[config.mk]
export PLATFORM = asap7
export DESIGN_NAME = uart_reader
export DESIGN_NICKNAME = d
export VERILOG_FILES = /design/src/rtl/uart_reader_pkg.sv /design/src/rtl/uart_reader.sv
export SDC_FILE = /design/constraint.sdc
export NUM_CORES = 1
export LEC_CHECK = 0
export ABC_AREA = 0
export BUFFER_PORTS_ARGS = -buffer_cell BUFx4_ASAP7_75t_R
export CAP_MARGIN = 40
export CELL_PAD_IN_SITES_DETAIL_PLACEMENT = 1
export CELL_PAD_IN_SITES_GLOBAL_PLACEMENT = 2
export CORE_MARGIN = 1
export CORE_UTILIZATION = 37
export CORNER = BC
export DETAILED_ROUTE_END_ITERATION = 12
export GPL_TIMING_DRIVEN = 0
export PLACE_DENSITY = 0.88
export SYNTH_ARGS = -nofsm -noshare
export SYNTH_HDL_FRONTEND = slang
export SYNTH_SLANG_ARGS = --single-unit
[constraint.sdc]
# times in ps, capacitances in fF
create_clock -name i_clk -period 230 [get_ports i_clk]
set_clock_uncertainty 5 [all_clocks]
set_input_delay 46 -clock i_clk [delete_from_list [all_inputs] [get_ports i_clk]]
set_output_delay 46 -clock i_clk [all_outputs]
set_load 10 [all_outputs]
[src/rtl/uart_reader_pkg.sv]
// Shared constants for the debugger-side UART receive assembler: default
// bus widths, timeout default and the 2-bit FSM state encodings.
package uart_reader_pkg;

  localparam int BYTE_SIZE = 8;

  localparam int DEFAULT_UART_READER_BUS_SIZE     = BYTE_SIZE;
  localparam int DEFAULT_UART_READER_OUT_BUS_SIZE = 32;
  localparam int DEFAULT_UART_READER_TIMEOUT      = 0;

  localparam logic [1:0] UART_READER_STATE_IDLE    = 2'd0;
  localparam logic [1:0] UART_READER_STATE_RD_IDLE = 2'd1;
  localparam logic [1:0] UART_READER_STATE_RD      = 2'd2;

  localparam logic HIGH = 1'b1;
  localparam logic LOW  = 1'b0;

endpackage

[src/rtl/uart_reader.sv]
// Pops OUT_BUS_SIZE/UART_BUS_SIZE bytes from a first-word-fall-through RX FIFO and
// packs them little-endian into one word; an optional inactivity timeout aborts a stalled read.
module uart_reader
  import uart_reader_pkg::*;
#(
  parameter int UART_BUS_SIZE  = DEFAULT_UART_READER_BUS_SIZE,
  parameter int OUT_BUS_SIZE   = DEFAULT_UART_READER_OUT_BUS_SIZE,
  parameter int TIMEOUT_CYCLES = DEFAULT_UART_READER_TIMEOUT
) (
  input  logic                     i_clk,
  input  logic                     i_reset,
  input  logic                     i_uart_empty,
  input  logic [UART_BUS_SIZE-1:0] i_uart_data_rd,
  input  logic                     i_start_rd,
  output logic                     o_uart_rd,
  output logic                     o_rd_end,
  output logic                     o_rd_timeout,
  output logic [OUT_BUS_SIZE-1:0]  o_rd_data
);

  localparam int N     = OUT_BUS_SIZE / UART_BUS_SIZE;
  localparam int PTR_W = $clog2(N) + 1;
  localparam int CNT_W = (TIMEOUT_CYCLES > 1) ? $clog2(TIMEOUT_CYCLES + 1) : 1;

  localparam logic [PTR_W-1:0] PTR_FULL = PTR_W'(N);
  localparam logic [CNT_W-1:0] CNT_LAST = CNT_W'((TIMEOUT_CYCLES > 0) ? TIMEOUT_CYCLES - 1 : 0);

  logic [1:0]              state, state_next;
  logic [PTR_W-1:0]        ptr, ptr_next;
  logic [CNT_W-1:0]        cnt, cnt_next;
  logic [OUT_BUS_SIZE-1:0] buffer, buffer_next;
  logic                    uart_rd_next;
  logic                    rd_end_next;
  logic                    rd_timeout_next;
  logic [OUT_BUS_SIZE-1:0] rd_data_next;

  always_comb begin
    state_next      = state;
    ptr_next        = ptr;
    cnt_next        = cnt;
    buffer_next     = buffer;
    uart_rd_next    = LOW;
    rd_end_next     = o_rd_end;
    rd_timeout_next = o_rd_timeout;
    rd_data_next    = o_rd_data;

    case (state)
      UART_READER_STATE_IDLE: begin
        if (i_start_rd) begin
          rd_end_next     = LOW;
          rd_timeout_next = LOW;
          cnt_next        = '0;
          state_next      = UART_READER_STATE_RD_IDLE;
        end
      end

      UART_READER_STATE_RD_IDLE: begin
        if (ptr == PTR_FULL) begin
          rd_data_next = buffer;
          rd_end_next  = HIGH;
          ptr_next     = '0;
          state_next   = UART_READER_STATE_IDLE;
        end else if (!i_uart_empty) begin
          // Capture and pop in the same cycle so the stored byte is the one removed.
          for (int i = 0; i < N; i++) begin
            if (ptr == PTR_W'(i)) begin
              buffer_next[i*UART_BUS_SIZE +: UART_BUS_SIZE] = i_uart_data_rd;
            end
          end
          uart_rd_next = HIGH;
          cnt_next     = '0;
          state_next   = UART_READER_STATE_RD;
        end else if ((TIMEOUT_CYCLES != 0) && (cnt == CNT_LAST)) begin
          rd_timeout_next = HIGH;
          ptr_next        = '0;
          state_next      = UART_READER_STATE_IDLE;
        end else begin
          cnt_next = cnt + 1'b1;
        end
      end

      UART_READER_STATE_RD: begin
        uart_rd_next = LOW;
        ptr_next     = ptr + 1'b1;
        state_next   = UART_READER_STATE_RD_IDLE;
      end

      default: begin
        state_next = UART_READER_STATE_IDLE;
      end
    endcase
  end

  always_ff @(posedge i_clk) begin
    if (i_reset) begin
      state        <= UART_READER_STATE_IDLE;
      ptr          <= '0;
      cnt          <= '0;
      buffer       <= '0;
      o_uart_rd    <= LOW;
      o_rd_end     <= LOW;
      o_rd_timeout <= LOW;
      o_rd_data    <= '0;
    end else begin
      state        <= state_next;
      ptr          <= ptr_next;
      cnt          <= cnt_next;
      buffer       <= buffer_next;
      o_uart_rd    <= uart_rd_next;
      o_rd_end     <= rd_end_next;
      o_rd_timeout <= rd_timeout_next;
      o_rd_data    <= rd_data_next;
    end
  end

endmodule

### After elaboration in Yosys (flattened, before gate mapping)

Index checks and enable logic that the tools add are counted.

| word-level totals | value |
|---|---|
| output and inout bits | 35 |
| word-level logic and storage cells | 45 |
| input bits | 12 |
| flip-flop bits (word level) | 71 |

| operators by class | value |
|---|---|
| add/subtract/negate cells | 1 |
| multiplexer cells | 10 |
| reduce and logical (&&, ||, !) cells | 13 |
| bitwise gates (word level) | 3 |
| equality and inequality tests | 9 |

Operator list:

| operator | count |
|---|---|
| $reduce_and A4 Y1 | 4 |
| $eq A3 B2 Y1 const B | 2 |
| $mux W2 | 3 |
| $pmux W2 S3 | 1 |
| $pmux W3 S2 | 1 |
| $reduce_and A2 Y1 | 3 |
| $ne A2 B2 Y1 const B | 2 |
| $reduce_bool A2 Y1 | 2 |
| $add A3 B1 Y3 const B | 1 |
| $eq A3 B1 Y1 const B | 1 |
| $eq A3 B3 Y1 const B | 1 |
| $logic_not A3 Y1 | 1 |
| $mux W1 | 3 |
| $mux W3 | 1 |
| $ne A3 B3 Y1 const B | 1 |
| $not A1 Y1 | 3 |
| $reduce_and A3 Y1 | 1 |
| $reduce_or A3 Y1 | 1 |
| $eq A2 B1 Y1 const B | 1 |
| $eq A2 B2 Y1 const B | 1 |
| $logic_not A2 Y1 | 1 |
| $pmux W1 S2 | 1 |

### Longest topological paths before layout

Gate-level depths: netlist of the first run.

| depth | value |
|---|---|
| word-level depth | 3 |
| gate-level depth with buffers | 7 |
| gate-level depth less buffers | 4 |

### Worst setup path before layout of the first run

Ideal clock, no wire load.

| path | value |
|---|---|
| kind | reg2reg |
| from | register ptr[0] |
| to | register buffer[29] |
| arrival time | 157.9 ps |
| required time | 209.8 ps |
| slack | 51.9 ps |
| cell stages (with the launch flop) | 7 |
| period minus slack after synthesis | 178.1 ps |
| cells stage by stage | DFFHQNx1 > OR2x2 > OR5x1 > BUFx6f > BUFx12f > NAND2x1 > OA211x2 |

| on the way | value |
|---|---|
| longest elaborated chain between the ends | 3 |

Ends and longest elaborated chain:

| what | RTL line | source |
|---|---|---|
| start, declared | uart_reader.sv:29 | `logic [PTR_W-1:0] ptr, ptr_next;` |
| start signal, assigned | uart_reader.sv:106 | `ptr <= ptr_next;` |
| $eq A3 B3 Y1 | uart_reader.sv:58 | `if (ptr == PTR_FULL) begin` |
| $not A1 Y1 (no source line) | - |  |
| $reduce_and A4 Y1 (no source line) * | - |  |
| end signal, assigned | uart_reader.sv:108 | `buffer <= buffer_next;` |
| end, declared | uart_reader.sv:31 | `logic [OUT_BUS_SIZE-1:0] buffer, buffer_next;` |

Every way passes the cells marked *; elsewhere a longest branch is shown, timed or not.
A chain may end at the register's enable or synchronous reset.

### Final worst setup path of the first run

| path | value |
|---|---|
| from | register ptr[0] |
| to | register buffer[30] |

Same word-level chain as after synthesis.

==> metrics.txt, run 1 <==
syn nets 321; global-route wire length before repair 1310 um; Critical-path top delay cell DFFHQNx1; initial DRC count 156; Yosys Warn Count 1; XOR/XNOR Fraction of Synth Area 0.00384; Post-CTS Resized 0; Avg Cell Area, Syn 0.135 sq um; Placeable Area 111 sq um; max-slew violations 0; Critical Path Fanout Max 10; flops & latches, synth 71; row cnt 39; Inserted Clock Buffers 9; Peak supply drop 4.62 mV; Root Buffer BUFx2; worst-path cell chain OR2x2 -> OR5x1 -> BUFx6f -> BUFx12f -> NAND2x1 -> OA211x2; Place WS 37.5 ps; unrepaired setup endpoints after global routing no; Vias/cell 6.36; Distinct cells, synth 23; DR pass1 iterations 4; Final Hold Viols 0; post-synthesis cell area 41.7 sq um; share of cells above drive strength 1 0.428; Top FF cell, synth DFFHQNx1; register clock-pin slew on the reported worst setup and hold paths 24 ps; largest family of logic cells by synthesized area compound AO/OA/AOI/OAI gates; slowest cell delay on critical path 51 ps; WP data required 263 ps; largest net degree at the start of global routing 11; Tmin final 185 ps; Slew headroom 0.851; residual DRC count 0; count leader, synth DFFHQNx1; status completed; Worst-Margin Slew 47.6 ps; power density over the cells 16100 nW/um^2; CTS tree built; post-route ant nets 0; Post-synth ARST share 0; port bufs 44; setup bufs post-CTS 0; routed len/inst 1.81 um; Adder-Cell Fraction of Synth Area 0; die area 159 sq um; drt total wl 805 um; cell taking the most area after synthesis DFFHQNx1; Max-Cap Viols 0; Worst-Skew Late Latency 45 ps; main area contributors after synthesis DFFHQNx1 (50%), OA211x2 (9.8%), OA21x2 (8.3%); Bufs on Longest Clock Path 2; Simple-Gate Fraction of Synth Area 0.0846; clk sink count 71; post-synth top area share 0.496; period utilisation layout 0.804; Crit Path Category reg -> reg; Die Y 12.6 um; Leak Pwr 33.7 nW; number of global-route vias before repair 2855; fill count 741; Post-CTS Hold Fix Bufs 0; CTS H-tree depth 3; Via Count 2832; Arr. time, crit path 218 ps; final-report setup violation count 0; GP Congestion 0.527; Max Fclk 5410 MHz; Hold Path Class in -> reg; register area share after synthesis 0.496; crit path capture type flop; n_diodes 0; fin nets 376; Initial Util 0.374; hpwl dp 594 um; Die W 12.6 um; Top Ports 47; Overall Global Routing Usage 0.0643; setup ws final 45.2 ps; most frequent cells after synthesis DFFHQNx1 (71), INVx1 (55), OA211x2 (35); grt total ovfl 0; setup TNS 0 ps; crit start category flop; compound-gate portion of the synthesized area 0.297; area grow syn2layout 19.3%; Cells after Synth 309
cell type report:
| cell class | count | area [sq um] | share of cell area |
|---|---|---|---|
| flip-flops and latches | 71 | 20.7 | 0.416 |
| multi-input cells | 158 | 16.1 | 0.323 |
| repair buffers | 44 | 4.49 | 0.0902 |
| inverters | 57 | 2.55 | 0.0513 |
| plain buffers | 22 | 2.35 | 0.0472 |
| well taps | 78 | 2.27 | 0.0457 |
| clock buffers | 14 | 1.27 | 0.0255 |
| tie cells | 1 | 0.0437 | 0.000879 |
layer usage:
metal	global-route usage	vias up	wire, um
M1	-	1138	-
M2	0.148	1540	348
M5	0.0268	0	29
M7	0	-	0
M4	0.0180	38	50
M6	0	0	0
M3	0.122	116	376
state kept, by name, indices dropped and copies added, names as in the netlist:
signal,count
o_rd_end,1
ptr,3
buffer,32
o_rd_data,32
state,2
o_uart_rd,1
critical path: cells and delay by family (launching register included):
kind                   cells  cell delay (ps)
and+or+nand+nor            3               65
AOI/OAI and AO/OA          1               20
DFF                        1               51
buffers and inverters      2               34
cells in the final DEF (no fill, tap or decap), types with 3 or more instances in the layout:
master,count
AND2x2,3
DFFHQNx1,71
NAND2x1,19
AOI21x1,16
OA211x2,35
OA21x2,34
BUFx4,44
BUFx3,3
INVx1,55
AND5x1,3
BUFx6f,7
BUFx2,22
AO21x1,34
power breakdown:
part | switching [mW] | internal (mW) | total (mW)
clock | 0.153 | 0.113 | 0.266
sequential | 0.00341 | 0.469 | 0.472
combinational | 0.0321 | 0.0310 | 0.0630
total | 0.188 | 0.613 | 0.801
final timing paths:
check	from	endpoint	slack, ps	cells past startpoint
setup / recovery	ptr[0]$_SDFFE_PP0P_	buffer[30]$_SDFFE_PP0P_	45	6
hold / removal	i_reset	o_rd_data[27]$_SDFFE_PP0P_	19	3
setup reg to reg	ptr[0]$_SDFFE_PP0P_	buffer[30]$_SDFFE_PP0P_	45	6
hold reg to reg	o_rd_data[7]$_SDFFE_PP0P_	o_rd_data[7]$_SDFFE_PP0P_	31	1
stage by stage:
stage | utilization | hold slack, ps | instance area, sq um | total power, mW | instances
2_1_floorplan | - | 30.1 | 41.7 | 0.539 | 309
3_3_place_gp | 0.435 | 31.0 | 48.5 | 0.554 | 431
3_5_place_dp | 0.435 | 31.3 | 48.5 | 0.555 | 431
4_1_cts | 0.446 | 17.1 | 49.8 | 0.806 | 445
5_1_grt | 0.446 | 16.4 | 49.8 | 0.824 | 445
6_report | 0.446 | 18.8 | 49.8 | 0.801 | 445
cells by family after synthesis:
kind of cell	after synthesis
buffers and inverters	79
and+or+nand+nor	38
other	1
xor gates and xnor gates	1
DFF	71
AOI/OAI and AO/OA	119
Note: power is estimated with default switching activity, not from simulation.
==> run 2: changes to the inputs <==
--- a/config.mk
+++ b/config.mk
@@ -5,17 +5,17 @@
 export SDC_FILE = /design/constraint.sdc
 export NUM_CORES = 1
 export LEC_CHECK = 0
-export ABC_AREA = 0
+export ABC_AREA = 1
 export BUFFER_PORTS_ARGS = -buffer_cell BUFx4_ASAP7_75t_R
 export CAP_MARGIN = 40
 export CELL_PAD_IN_SITES_DETAIL_PLACEMENT = 1
 export CELL_PAD_IN_SITES_GLOBAL_PLACEMENT = 2
 export CORE_MARGIN = 1
-export CORE_UTILIZATION = 37
+export CORE_UTILIZATION = 35
 export CORNER = BC
 export DETAILED_ROUTE_END_ITERATION = 12
 export GPL_TIMING_DRIVEN = 0
-export PLACE_DENSITY = 0.88
+export PLACE_DENSITY = 0.85
 export SYNTH_ARGS = -nofsm -noshare
 export SYNTH_HDL_FRONTEND = slang
 export SYNTH_SLANG_ARGS = --single-unit
==> constraint.sdc (replaced) <==
# times in ps, capacitances in fF
create_clock -name i_clk -period 153 [get_ports i_clk]
set_clock_uncertainty 5 [all_clocks]
set_input_delay 30.6 -clock i_clk [delete_from_list [all_inputs] [get_ports i_clk]]
set_output_delay 30.6 -clock i_clk [all_outputs]
set_load 10 [all_outputs]
==> run 2 against run 1 <==
  * Combinational power grew to 2.8 times the previous value
  * The run now ends with setup timing unresolved
  * Critical path depth is the same
  * Cell count grew 29%
  * Clock power grew 76%
  * Maximum frequency grew 10%
  * Register-to-register slack lost 60 ps
==> metrics.txt, run 2 <==
largest net degree at the start of global routing 13 (+2); Adder-Cell Fraction of Synth Area 0 (unchanged); Distinct cells, synth 24 (+4.3%); Simple-Gate Fraction of Synth Area 0.324 (+0.240); post-route ant nets 0 (unchanged); Max Fclk 5950 MHz (+10%); Tmin final 168 ps (-16.8 ps); hold path cells 3 (unchanged); DR pass1 iterations 2 (-2); Via Count 3381 (+19%); Worst-Skew Late Latency 47 ps (+2 ps); Crit Reg-Reg Startpoint state[1]$_SDFFE_PP0P_; count leader, synth DFFHQNx1; Max-Cap Viols 0 (unchanged); R2R depth 6 (unchanged); area grow syn2layout 38.7%; share of cells above drive strength 1 0.587 (+0.159); Worst-Margin Slew 52.6 ps (+4.98 ps); power density over the cells 19300 nW/um^2 (+20%); grt total ovfl 0 (unchanged); WHS Endpoint buffer[7]$_SDFFE_PP0P_; post-layout util 0.495 (+0.0486); register clock-pin slew on the reported worst setup and hold paths 18 ps (-6 ps); drt total wl 1080 um (+34%); fill count 897 (+21%); initial DRC count 56 (-64%); Final Hold Viols 0 (unchanged); crit start category flop; post-synth top area share 0.407 (-0.0889); Critical Path Fanout Max 7 (-3); largest family of logic cells by synthesized area simple AND/OR/NAND/NOR gates; worst-path cell chain INVx1 -> NOR2x2 -> NAND2x2 -> BUFx6f -> NAND2x1 -> AOI21x1; fin nets 493 (+31%); failing checks setup timing; post-synthesis cell area 50.8 sq um (+22%); most frequent cells in the layout DFFHQNx1 (67), BUFx6f (54), BUFx3 (41); Cells after Synth 368 (+19%); Die W 14.1 um (+11%); Top Ports 47 (unchanged); setup ws final -15.0 ps (-60.2 ps); Yosys Warn Count 1 (unchanged); min-delay src i_uart_data_rd[7]; CTS H-tree depth 3 (unchanged); cell taking the most area after synthesis DFFHQNx1; Avg Cell Area, Syn 0.138 sq um (+2.3%); Bufs on Longest Clock Path 2 (unchanged); Placed Area 58.0 sq um (+20%); Slew headroom 0.836 (-0.0156); Initial Util 0.357 (-0.0174); Inserted Clock Buffers 9 (unchanged); port bufs 44 (unchanged); Largest regs buffer (32), o_rd_data (32), ptr (3); slowest cell delay on critical path 51 ps (about the same); period utilisation layout 1.10 (+0.294); Die Y 14.1 um (+11%); Arr. time, crit path 198 ps (-20 ps); Placeable Area 142 sq um (+28%); max-slew violations 0 (unchanged); row cnt 44 (+13%); non-filler cells, final 572 (+29%); Pwr Total 1.36 mW (+70%); Leak Pwr 57.8 nW (+72%); Hold Path Class in -> reg; n_diodes 0 (unchanged); unrepaired setup endpoints after global routing yes; most frequent cells after synthesis DFFHQNx1 (71), INVx1 (42), AOI21x1 (38); WP data required 183 ps (-80 ps); placed cells 500 (+16%); Post-synth ARST share 0 (unchanged); status complete, but fails checks; final-report setup violation count 65 (+65); residual DRC count 0 (unchanged); hpwl dp 707 um (+19%); footprint of the multi-input gates 27.8 sq um (+73%); Peak supply drop 5.04 mV (+9.0%); Vias/cell 5.91 (-7.1%); register-to-register setup slack -15 ps (-60 ps); Crit Path Category reg -> reg; Overall Global Routing Usage 0.0684 (+0.00404); XOR/XNOR Fraction of Synth Area 0 (-0.00384); Critical-path top delay cell DFFHQNx2; crit path capture type flop; commonest non-fill, non-tap cell in the layout DFFHQNx1; flops & latches, synth 71 (unchanged); main area contributors after synthesis DFFHQNx1 (41%), NOR2x2 (9.5%), AOI21x1 (8.7%); Place WS -31.7 ps (-69.3 ps); worst flop-to-flop path endpoint o_rd_data[20]$_SDFFE_PP0P_; routed len/inst 1.88 um (+4.0%); clk sink count 71 (unchanged); syn nets 380 (+18%); compound-gate portion of the synthesized area 0.173 (-0.124); number of global-route vias before repair 3340 (+17%); global-route wire length before repair 1660 um (+26%); die area 197 sq um (+24%); Top FF cell, synth DFFHQNx1; Root Buffer BUFx4; CTS tree built; register area share after synthesis 0.407 (-0.0889); Final Instance Area 70.5 sq um (+42%); FF+latch area 20.8 sq um (+0.28%); GP Congestion 0.537 (+1.8%)
==> run 2: repair_timing <==
action / in CTS / in global routing
cloned: 7 / 2
hold buffers: 1 / 1
setup buffers: 18 / 31
setup endpoints to repair: 97 / 100
pin swaps: 27 / 43
endpoints found under the hold margin: 6 / 1
gates resized for setup: 81 / 98
==> run 2: worst max-delay path: cells and delay by family, from the launching register on <==
| family | cells | cell delay [ps] |
|---|---|---|
| DFF | 1 | 51 |
| buffers and inverters | 2 | 40 |
| AOI/OAI and AO/OA | 1 | 9 |
| and+or+nand+nor | 3 | 47 |
==> run 2: worst max-delay path by stage <==
stage                     cells after the start  slack (ps)                    endpoint                  start
after CTS                                     8         -14      buffer[0]$_SDFFE_PP0P_  state[0]$_SDFFE_PP0P_
final                                         6         -15  o_rd_data[20]$_SDFFE_PP0P_  state[1]$_SDFFE_PP0P_
after detailed placement                      7         -32      buffer[8]$_SDFFE_PP0P_  state[0]$_SDFFE_PP0P_
after global placement                        7         -31     buffer[10]$_SDFFE_PP0P_  state[0]$_SDFFE_PP0P_
after global routing                          6         -20  o_rd_data[15]$_SDFFE_PP0P_    ptr[0]$_SDFFE_PP0P_
after floorplan                               7         -17      buffer[0]$_SDFFE_PP0P_  state[0]$_SDFFE_PP0P_
==> run 2: area by class of cell <==
| class | count | share of cell area |
|---|---|---|
| buffer | 23 | 0.0451 |
| clock buffer | 14 | 0.0217 |
| inverter | 44 | 0.0352 |
| multi-input combinational | 227 | 0.394 |
| sequential | 71 | 0.294 |
| tap | 88 | 0.0364 |
| tie | 1 | 0.000620 |
| timing repair buffer | 104 | 0.173 |
==> run 2: logic make-up (layout without fill, tap and decap cells) <==
family | after synthesis | count (layout)
compound gates | 76 | 76
simple gates | 151 | 151
other cells | 1 | 1
flops | 71 | 71
buf+inv | 69 | 185
==> run 2: layer usage <==
metal / up-vias / global-route usage / routed length [um]
M1: 1403 / - / -
M2: 1852 / 0.150 / 452
M3: 95 / 0.140 / 549
M4: 31 / 0.0281 / 54
M5: 0 / 0.0137 / 20
M6: 0 / 0 / 0
M7: - / 0 / 0
==> run 2: metrics by stage <==
step,TNS (ps),hold slack (ps)
after floorplan,-781,29.8
after global placement,-1571,38.4
after detailed placement,-1577,38.9
after CTS,-662,0.373
after global routing,-1109,0.392
final,-747,3.78
==> run 2: report_power, final <==
group	internal, mW	switching [mW]	total [mW]
combinational	0.0781	0.100	0.178
sequential	0.709	0.00644	0.716
clock	0.232	0.237	0.469
total	1.02	0.343	1.36
